$ cat src/rtl/gpio_conv_sequencer.sv
// -----------------------------------------------------------------------------
// gpio_conv_sequencer
//
// Bridges the MCU GPIO command word and the 2D-convolution datapath. The host
// drives a 3-bit command, a payload word and a slow level strobe, all of them
// asynchronous to CLK100MHZ. This block synchronises them and detects the
// strobe's rising edge. It then:
//   - writes kernel rows,
//   - latches the image size,
//   - streams pixels into the input line memories,
//   - launches the convolution,
//   - reads the results back onto the GPIO return word.
//
// Ports
//   CLK100MHZ      system clock
//   i_rst_n        asynchronous active-low reset
//   i_gpio_data    GPIO payload (async)
//   i_gpio_ctrl    command: 000 KERNEL, 001 SIZE, 010 LOAD, 100 LAST, 011 READ
//   i_gpio_valid   host strobe, level held for many clocks (async)
//   o_kernel_we    one-cycle kernel row write, with o_kernel_row/o_kernel_data
//   o_img_size     latched image size S
//   o_mem_we       one-cycle image write, with o_mem_sel/o_mem_addr/o_mem_wdata
//   o_conv_start   one-cycle convolution launch
//   i_conv_done    one-cycle convolution completion
//   o_rd_sel       result memory select
//   o_rd_addr      result memory address
//   i_rd_data      result memory data (1-cycle read latency)
//   o_gpio_out     result presented to GPIO
//   o_led          results ready
// -----------------------------------------------------------------------------
module gpio_conv_sequencer #(
    parameter int N       = 2,
    parameter int NB_DATA = 24,
    parameter int NB_ADDR = 10,
    parameter int NB_SEL  = 3,
    parameter int NB_OUT  = 13
) (
    input  logic               CLK100MHZ,
    input  logic               i_rst_n,
    input  logic [NB_DATA-1:0] i_gpio_data,
    input  logic [2:0]         i_gpio_ctrl,
    input  logic               i_gpio_valid,
    output logic               o_kernel_we,
    output logic [1:0]         o_kernel_row,
    output logic [NB_DATA-1:0] o_kernel_data,
    output logic [NB_ADDR-1:0] o_img_size,
    output logic               o_mem_we,
    output logic [NB_SEL-1:0]  o_mem_sel,
    output logic [NB_ADDR-1:0] o_mem_addr,
    output logic [NB_DATA-1:0] o_mem_wdata,
    output logic               o_conv_start,
    input  logic               i_conv_done,
    output logic [NB_SEL-1:0]  o_rd_sel,
    output logic [NB_ADDR-1:0] o_rd_addr,
    input  logic [NB_OUT-1:0]  i_rd_data,
    output logic [NB_OUT-1:0]  o_gpio_out,
    output logic               o_led
);

    localparam logic [2:0] CTRL_KERNEL = 3'b000;
    localparam logic [2:0] CTRL_SIZE   = 3'b001;
    localparam logic [2:0] CTRL_LOAD   = 3'b010;
    localparam logic [2:0] CTRL_LAST   = 3'b100;
    localparam logic [2:0] CTRL_READ   = 3'b011;

    // The first batch fills memories 0..N+1. Later batches reuse the two
    // overlap lines and only refill from memory 2 upward.
    localparam logic [NB_SEL-1:0] SEL_FIRST  = {NB_SEL{1'b0}};
    localparam logic [NB_SEL-1:0] SEL_SECOND = NB_SEL'(2'd2);
    localparam logic [NB_SEL-1:0] SEL_LAST   = NB_SEL'(N + 1);
    localparam logic [NB_SEL-1:0] SEL_LIMIT  = NB_SEL'(N + 2);
    localparam logic [NB_SEL-1:0] RD_SEL_END = NB_SEL'(N - 1);
    localparam logic [1:0]        KROW_MAX   = 2'd2;

    typedef enum logic [2:0] {
        ST_IDLE  = 3'd0,
        ST_KLOAD = 3'd1,
        ST_ILOAD = 3'd2,
        ST_RUN   = 3'd3,
        ST_READY = 3'd4
    } state_t;

    state_t state_r;
    state_t state_nxt_s;

    logic [2:0]         ctrl_s1_r;
    logic [2:0]         ctrl_s2_r;
    logic               valid_s1_r;
    logic               valid_s2_r;
    logic               valid_prev_r;
    logic [NB_DATA-1:0] data_s1_r;
    logic [NB_DATA-1:0] data_s2_r;

    logic               vld_rise_s;
    logic               is_kernel_s;
    logic               is_size_s;
    logic               is_load_s;
    logic               is_last_s;
    logic               is_read_s;

    logic [1:0]         krow_r;
    logic               kernel_wr_s;

    logic [NB_ADDR-1:0] col_r;
    logic [NB_SEL-1:0]  sel_r;
    logic [NB_ADDR-1:0] col_eff_s;
    logic [NB_SEL-1:0]  sel_eff_s;
    logic               load_entry_s;
    logic               mem_wr_s;
    logic               last_wr_s;
    logic               first_batch_r;
    logic               start_pend_r;

    logic [NB_ADDR-1:0] rd_addr_end_s;
    logic               rd_wrap_s;
    logic               rd_sat_s;
    logic               rd_adv_s;
    logic               rd_clear_s;

    assign vld_rise_s  = valid_s2_r & ~valid_prev_r;
    assign is_kernel_s = (ctrl_s2_r == CTRL_KERNEL);
    assign is_size_s   = (ctrl_s2_r == CTRL_SIZE);
    assign is_load_s   = (ctrl_s2_r == CTRL_LOAD);
    assign is_last_s   = (ctrl_s2_r == CTRL_LAST);
    assign is_read_s   = (ctrl_s2_r == CTRL_READ);

    assign kernel_wr_s = vld_rise_s & is_kernel_s;

    // Each result memory holds S-1 valid words, so the read pointer wraps at S-2.
    assign rd_addr_end_s = o_img_size - NB_ADDR'(2'd2);
    assign rd_wrap_s     = (o_rd_addr == rd_addr_end_s);
    assign rd_sat_s      = rd_wrap_s & (o_rd_sel == RD_SEL_END);
    assign rd_adv_s      = vld_rise_s & is_read_s & (state_r == ST_READY);
    assign rd_clear_s    = is_load_s & (state_r == ST_READY);

    // Two-flop synchronisers for the host inputs, plus the strobe history flop.
    always_ff @(posedge CLK100MHZ or negedge i_rst_n) begin
        if (!i_rst_n) begin
            ctrl_s1_r    <= 3'b000;
            ctrl_s2_r    <= 3'b000;
            valid_s1_r   <= 1'b0;
            valid_s2_r   <= 1'b0;
            valid_prev_r <= 1'b0;
            data_s1_r    <= {NB_DATA{1'b0}};
            data_s2_r    <= {NB_DATA{1'b0}};
        end else begin
            ctrl_s1_r    <= i_gpio_ctrl;
            ctrl_s2_r    <= ctrl_s1_r;
            valid_s1_r   <= i_gpio_valid;
            valid_s2_r   <= valid_s1_r;
            valid_prev_r <= valid_s2_r;
            data_s1_r    <= i_gpio_data;
            data_s2_r    <= data_s1_r;
        end
    end

    // Kernel row writes.
    // krow is held at 0 whenever the command is not KERNEL, so a fresh KERNEL
    // sequence always starts at row 0. This also holds when the strobe arrives
    // together with the command change.
    always_ff @(posedge CLK100MHZ or negedge i_rst_n) begin
        if (!i_rst_n) begin
            krow_r        <= 2'd0;
            o_kernel_we   <= 1'b0;
            o_kernel_row  <= 2'd0;
            o_kernel_data <= {NB_DATA{1'b0}};
        end else begin
            o_kernel_we <= kernel_wr_s;
            if (kernel_wr_s) begin
                o_kernel_row  <= krow_r;
                o_kernel_data <= data_s2_r;
            end else begin
                o_kernel_row  <= o_kernel_row;
                o_kernel_data <= o_kernel_data;
            end
            if (!is_kernel_s) begin
                krow_r <= 2'd0;
            end else if (kernel_wr_s && (krow_r != KROW_MAX)) begin
                krow_r <= krow_r + 2'd1;
            end else begin
                krow_r <= krow_r;
            end
        end
    end

    // The image size is level-sampled: it follows the payload for as long as
    // the command is SIZE, and needs no strobe.
    always_ff @(posedge CLK100MHZ or negedge i_rst_n) begin
        if (!i_rst_n) begin
            o_img_size <= {NB_ADDR{1'b0}};
        end else if (is_size_s) begin
            o_img_size <= data_s2_r[NB_ADDR-1:0];
        end else begin
            o_img_size <= o_img_size;
        end
    end

    // Resolve the write target for this cycle.
    // On LOAD entry the counters restart, so a strobe arriving in the same
    // cycle as the command change lands on the first address.
    always_comb begin
        load_entry_s = 1'b0;
        col_eff_s    = col_r;
        sel_eff_s    = sel_r;
        mem_wr_s     = 1'b0;
        last_wr_s    = 1'b0;
        case (state_r)
            ST_IDLE, ST_KLOAD, ST_READY: load_entry_s = is_load_s;
            default:                     load_entry_s = 1'b0;
        endcase
        if (load_entry_s) begin
            col_eff_s = {NB_ADDR{1'b0}};
            sel_eff_s = first_batch_r ? SEL_FIRST : SEL_SECOND;
        end else begin
            col_eff_s = col_r;
            sel_eff_s = sel_r;
        end
        if (vld_rise_s && (load_entry_s ||
            ((state_r == ST_ILOAD) && (is_load_s || is_last_s)))) begin
            mem_wr_s = 1'b1;
        end else begin
            mem_wr_s = 1'b0;
        end
        if (vld_rise_s && (state_r == ST_ILOAD) && is_last_s) begin
            last_wr_s = 1'b1;
        end else begin
            last_wr_s = 1'b0;
        end
    end

    // Image write port and column/memory counters.
    // Each memory takes S+1 words. Writes past the last input memory are
    // dropped, and the select counter parks at N+2.
    always_ff @(posedge CLK100MHZ or negedge i_rst_n) begin
        if (!i_rst_n) begin
            col_r       <= {NB_ADDR{1'b0}};
            sel_r       <= {NB_SEL{1'b0}};
            o_mem_we    <= 1'b0;
            o_mem_sel   <= {NB_SEL{1'b0}};
            o_mem_addr  <= {NB_ADDR{1'b0}};
            o_mem_wdata <= {NB_DATA{1'b0}};
        end else begin
            o_mem_we <= mem_wr_s & (sel_eff_s <= SEL_LAST);
            if (mem_wr_s) begin
                o_mem_sel   <= sel_eff_s;
                o_mem_addr  <= col_eff_s;
                o_mem_wdata <= data_s2_r;
                if (col_eff_s == o_img_size) begin
                    col_r <= {NB_ADDR{1'b0}};
                    sel_r <= (sel_eff_s >= SEL_LIMIT) ? SEL_LIMIT : sel_eff_s + NB_SEL'(1'b1);
                end else begin
                    col_r <= col_eff_s + NB_ADDR'(1'b1);
                    sel_r <= sel_eff_s;
                end
            end else if (load_entry_s) begin
                o_mem_sel   <= o_mem_sel;
                o_mem_addr  <= o_mem_addr;
                o_mem_wdata <= o_mem_wdata;
                col_r       <= col_eff_s;
                sel_r       <= sel_eff_s;
            end else begin
                o_mem_sel   <= o_mem_sel;
                o_mem_addr  <= o_mem_addr;
                o_mem_wdata <= o_mem_wdata;
                col_r       <= col_r;
                sel_r       <= sel_r;
            end
        end
    end

    // Launch the convolution one cycle after the final (LAST) write is issued.
    always_ff @(posedge CLK100MHZ or negedge i_rst_n) begin
        if (!i_rst_n) begin
            start_pend_r  <= 1'b0;
            o_conv_start  <= 1'b0;
            first_batch_r <= 1'b1;
        end else begin
            start_pend_r <= last_wr_s;
            o_conv_start <= start_pend_r;
            if (last_wr_s) begin
                first_batch_r <= 1'b0;
            end else begin
                first_batch_r <= first_batch_r;
            end
        end
    end

    // FSM state register.
    always_ff @(posedge CLK100MHZ or negedge i_rst_n) begin
        if (!i_rst_n) begin
            state_r <= ST_IDLE;
        end else begin
            state_r <= state_nxt_s;
        end
    end

    // FSM next-state logic.
    always_comb begin
        state_nxt_s = state_r;
        case (state_r)
            ST_IDLE, ST_KLOAD: begin
                if (is_load_s) begin
                    state_nxt_s = ST_ILOAD;
                end else if (is_kernel_s) begin
                    state_nxt_s = ST_KLOAD;
                end else begin
                    state_nxt_s = ST_IDLE;
                end
            end
            ST_ILOAD: begin
                if (last_wr_s) begin
                    state_nxt_s = ST_RUN;
                end else begin
                    state_nxt_s = ST_ILOAD;
                end
            end
            ST_RUN: begin
                if (i_conv_done) begin
                    state_nxt_s = ST_READY;
                end else begin
                    state_nxt_s = ST_RUN;
                end
            end
            ST_READY: begin
                if (is_load_s) begin
                    state_nxt_s = ST_ILOAD;
                end else begin
                    state_nxt_s = ST_READY;
                end
            end
            default: state_nxt_s = ST_IDLE;
        endcase
    end

    // Results-ready indicator.
    // It is set only by a completion that arrives while running, and cleared
    // when the next batch begins loading.
    always_ff @(posedge CLK100MHZ or negedge i_rst_n) begin
        if (!i_rst_n) begin
            o_led <= 1'b0;
        end else if ((state_r == ST_RUN) && i_conv_done) begin
            o_led <= 1'b1;
        end else if (rd_clear_s) begin
            o_led <= 1'b0;
        end else begin
            o_led <= o_led;
        end
    end

    // Readback pointer and GPIO return word.
    // The pointer drives the result memory directly, so o_gpio_out follows an
    // address change two cycles later. The pointer saturates on the last word.
    always_ff @(posedge CLK100MHZ or negedge i_rst_n) begin
        if (!i_rst_n) begin
            o_rd_sel   <= {NB_SEL{1'b0}};
            o_rd_addr  <= {NB_ADDR{1'b0}};
            o_gpio_out <= {NB_OUT{1'b0}};
        end else begin
            if (rd_clear_s) begin
                o_rd_sel  <= {NB_SEL{1'b0}};
                o_rd_addr <= {NB_ADDR{1'b0}};
            end else if (rd_adv_s && !rd_sat_s) begin
                if (rd_wrap_s) begin
                    o_rd_sel  <= o_rd_sel + NB_SEL'(1'b1);
                    o_rd_addr <= {NB_ADDR{1'b0}};
                end else begin
                    o_rd_sel  <= o_rd_sel;
                    o_rd_addr <= o_rd_addr + NB_ADDR'(1'b1);
                end
            end else begin
                o_rd_sel  <= o_rd_sel;
                o_rd_addr <= o_rd_addr;
            end
            if ((state_r == ST_READY) && is_read_s) begin
                o_gpio_out <= i_rd_data;
            end else begin
                o_gpio_out <= o_gpio_out;
            end
        end
    end

endmodule

$ cat config.mk
export PLATFORM = asap7
export DESIGN_NAME = gpio_conv_sequencer
export DESIGN_NICKNAME = d
export VERILOG_FILES = /design/src/rtl/gpio_conv_sequencer.sv
export SDC_FILE = /design/constraint.sdc
export NUM_CORES = 1
export LEC_CHECK = 0
export ABC_CLOCK_PERIOD_IN_PS = 360
export BUFFER_PORTS_ARGS = -buffer_cell BUFx2_ASAP7_75t_R
export CAP_MARGIN = 10
export CORE_UTILIZATION = 46
export CORNER = TC
export DETAILED_ROUTE_END_ITERATION = 16
export HOLD_SLACK_MARGIN = 2.0
export PLACE_DENSITY = 0.76
export SLEW_MARGIN = 20
export SYNTH_ARGS = -nofsm -noshare
export SYNTH_HDL_FRONTEND = slang
export SYNTH_SLANG_ARGS = --single-unit
$ cat constraint.sdc
# times in ps, capacitances in fF
create_clock -name CLK100MHZ -period 360 [get_ports CLK100MHZ]
set_clock_uncertainty 10 [all_clocks]
set_input_delay 36 -clock CLK100MHZ [delete_from_list [all_inputs] [get_ports CLK100MHZ]]
set_output_delay 36 -clock CLK100MHZ [all_outputs]
set_load 0.5 [all_outputs]
==> flow_summary.toml <==
[clocking]
clk_pin_slew_ps = 21
clockBufferDepth = 2
clk_latency_ps = 87
cts.sinks = 180
cts-root-buf = "BUFx4"
cts_buffers = 17
tritoncts = "done"
htreeDepth = 4

[job]
drv_cap = 0

[die]
rows = 59
initial_core_util_pct = 46.84
die_area_um2 = 329.6
die_x_um = 18.16
ios = 147
die_h_um = 18.16
coreArea_um2 = 256.3

[finish]
layoutNonFillerInstCount = 1437
n_fill_cell = 1206
syn2layout_area_growth_pct = 36.17
final_layout_size_suffix_gt1_share_pct = 42.15
diodes = 0
nNetsFinal = 1350
multi_input_area_um2 = 41.90
seq_area_um2 = 68.23

[pwr]
p_comb_share_pct = 28.0
internal_power_uw = 1102
switching_share_pct = 33.39
p_clk_share_pct = 32.3
pwr-share-seq_pct = 39.7
leakagePower_uw = 0.1227
powerDensity_mw_per_mm2 = 10120
ir_drop_v = 0.006377
switching_power_uw = 552.6

[critical_path]
crit_path_start_kind = "flip-flop"
cp.arrival_ps = 419
cp_cell_sequence = "XNOR2x2 > OR4x1 > AO32x1 > OR4x1 > BUFx6f > AND3x1 > OA21x2"
critical_path_buf_inv_count = 1
cpMaxStageDelayCell = "DFFASRHQNx1"
cp_max_fo = 7
r2r_end = "o_rd_addr[0]$_DFFE_PN0P_"
r2r_setup_slack_ps = 7
ff2ff_path_depth = 7
startpoint = "o_img_size[4]$_DFFE_PN0P_"
r2r-start = "o_img_size[4]$_DFFE_PN0P_"
crit_family = "simple AND/OR/NAND/NOR gates"
critPathMaxStageDelay_ps = 77
crit_type = "reg2reg"
crit_top_cell = "OR4x1"
cp.required_ps = 427
critPathCaptureType = "flip-flop"

[detailed_routing]
drt_pass1_iterations = 4
drc = 0
drtIter0Drc = 203
vias = 9072
final_antenna_net_count = 0
drt-wirelength-per-cell_um = 1.818
wl_um = 2613
via_per_inst = 6.313

[yosys]
ys_types = 33
synth-seq-cells = 180
yosysTopAreaCellShare_pct = 56.82
synth.avg_cell_area_um2 = 0.1528
synthArstFlopShare_pct = 100.0
ys_seq_area_share_pct = 56.82
yosysTopAreaCell = "DFFASRHQNx1"
synthTopCellsByCount = "DFFASRHQNx1 (180), INVx1 (155), OA21x2 (108), NAND2x1 (89), BUFx2 (33)"
yosys_warnings = 1
syn-cell-area_um2 = 120.1
synth_area_leaders = "DFFASRHQNx1 (57%), OA21x2 (9.2%), NAND2x1 (6.5%)"
yosysMostFrequentCell = "DFFASRHQNx1"
syn_inst = 786
synth_ff_type = "DFFASRHQNx1"

[timing]
maxSlewViolCount = 0
fmax_mhz = 2834
timing.final.ws_setup_ps = 7.199
layout_min_cycle_time_ps = 352.8
tightest_slew_ps = 171.5
post-route-period-util_pct = 98.00
hold_viol_final = 0
setup-violations-final = 0
maxSlewHeadroom_pct = 46.39

[min_path]
hold_path_class = "in2reg"
min_path_cells = 5
worst_hold_path.endpoint = "data_s1_r[12]$_DFF_PN0_"
hp-start = "i_gpio_data[12]"

[grt]
grt_max_degree = 68
grt_use_total_pct = 9.713
grt_pass1_vias = 8423
overflow = 0
grt_pass1_wl_um = 4109

[outcome]
status = "finished clean"

[placement]
portBuffers = 146
placed_cells = 1235
preCtsSetupSlack_ps = -2.934
place_congestion = 0.5908
hpwlAfterDp_um = 1749
==> layout make-up <==
cell class | instances | area share, %
flip-flops and latches | 180 | 41.73
multi-input cells | 410 | 25.63
repair buffers | 362 | 17.14
tie cells | 180 | 4.815
inverters | 155 | 4.146
clock inverters | 15 | 2.381
well taps | 118 | 2.104
clock buffers | 17 | 2.060
==> metrics by stage <==
step                hold WS [ps]  cell area [um^2]  power [uW]  util (%)  setup TNS, ps
floorplan                -0.6676             127.9       922.0         -              0
global placement           31.38             143.6        1079     56.01              0
global route               2.254             163.5        1705     63.79         -1.490
finish                     5.740             163.5        1655     63.79              0
detailed placement         31.47             143.6        1085     56.01         -2.934
CTS                        2.011             162.8        1654     63.53              0
==> flip-flops by register name, summed over array words and instances, names as in the netlist, 2 cells and up <==
register       flops
krow_r             2
state_r            3
ctrl_s2_r          3
o_mem_wdata       24
col_r             10
o_kernel_row       2
ctrl_s1_r          3
o_rd_sel           3
sel_r              3
o_mem_sel          3
o_rd_addr         10
data_s1_r         24
o_kernel_data     24
o_mem_addr        10
o_img_size        10
o_gpio_out        13
data_s2_r         24
==> cells in the final DEF, fill, tap and decap left out, types with 2 or more instances in the layout <==
cell type,netlist,routed
BUFx2,33,306
DFFASRHQNx1,180,180
TIEHIx1,1,180
INVx1,155,155
OA21x2,108,108
NAND2x1,89,88
BUFx3,5,43
AND3x1,23,23
AO21x1,20,20
OR3x1,20,20
AND2x2,18,18
BUFx10,0,17
NOR2x1,14,14
XNOR2x2,14,14
AOI21x1,14,14
OR5x1,13,13
AND4x1,12,12
BUFx6f,3,10
OR4x1,8,9
OAI21x1,8,8
AO32x1,7,7
OR2x2,7,7
AND5x1,6,6
XOR2x2,6,6
OA211x2,4,4
AO22x1,4,4
AOI22x1,3,3
NAND3x1,3,3
NOR3x1,3,3
CKINVDCx8,0,3
INVx11,0,3
CKINVDCx10,0,2
CKINVDCx6p67,0,2
==> routing by layer <==
metal | up-vias | wire [um] | GRT usage, %
M2 | 5017 | 902 | 21.51
M7 | - | 0 | 0
M6 | 0 | 0 | 0
M3 | 580 | 1363 | 20.85
M5 | 0 | 76 | 2.047
M1 | 3383 | - | -
M4 | 92 | 270 | 3.096
==> power groups by stage <==
stage          Combinational [uW]  Sequential [uW]  Clock [uW]
4_1_cts                       458              658         539
3_5_place_dp                  414              671           0
6_report                      463              658         534
5_1_grt                       488              662         555
3_3_place_gp                  410              669           0
2_1_floorplan                 261              661           0
==> kinds of logic (layout without fill, tap and decap cells) <==
group,Yosys count,in the layout,synth area share (%)
and+or+nand+nor,219,220,17.14
xor gates and xnor gates,20,20,2.671
buffers and inverters,196,549,8.378
other,1,180,0.03643
AOI/OAI and AO/OA,170,170,14.95
DFF,180,180,56.82
==> worst reg2reg max path: stages, from the launching register on <==
cell and delay [ps]:
DFFASRHQNx1 77, XNOR2x2 48, OR4x1 40, AO32x1 38, OR4x1 60, BUFx6f 30, AND3x1 18, OA21x2 24
==> how the worst max path moves through the flow <==
stage,to,slack (ps),cells past startpoint
global route,o_rd_sel[1]$_DFFE_PN0P_,-1,8
global placement,sel_r[0]$_DFFE_PN0P_,1,6
finish,o_rd_addr[0]$_DFFE_PN0P_,7,7
detailed placement,sel_r[0]$_DFFE_PN0P_,-3,6
floorplan,o_rd_addr[6]$_DFFE_PN0P_,11,7
CTS,o_rd_sel[2]$_DFFE_PN0P_,4,7
==> repair_timing <==
| action | CTS | global route |
|---|---|---|
| pin swaps | 0 | 12 |
| hold buffers | 161 | 1 |
| hold endpoints to repair | 113 | 1 |
| setup buffers | 2 | 5 |
| cloned | 0 | 1 |
| endpoints found under the setup margin | 3 | 3 |
Note: power is estimated with default switching activity, not from simulation.
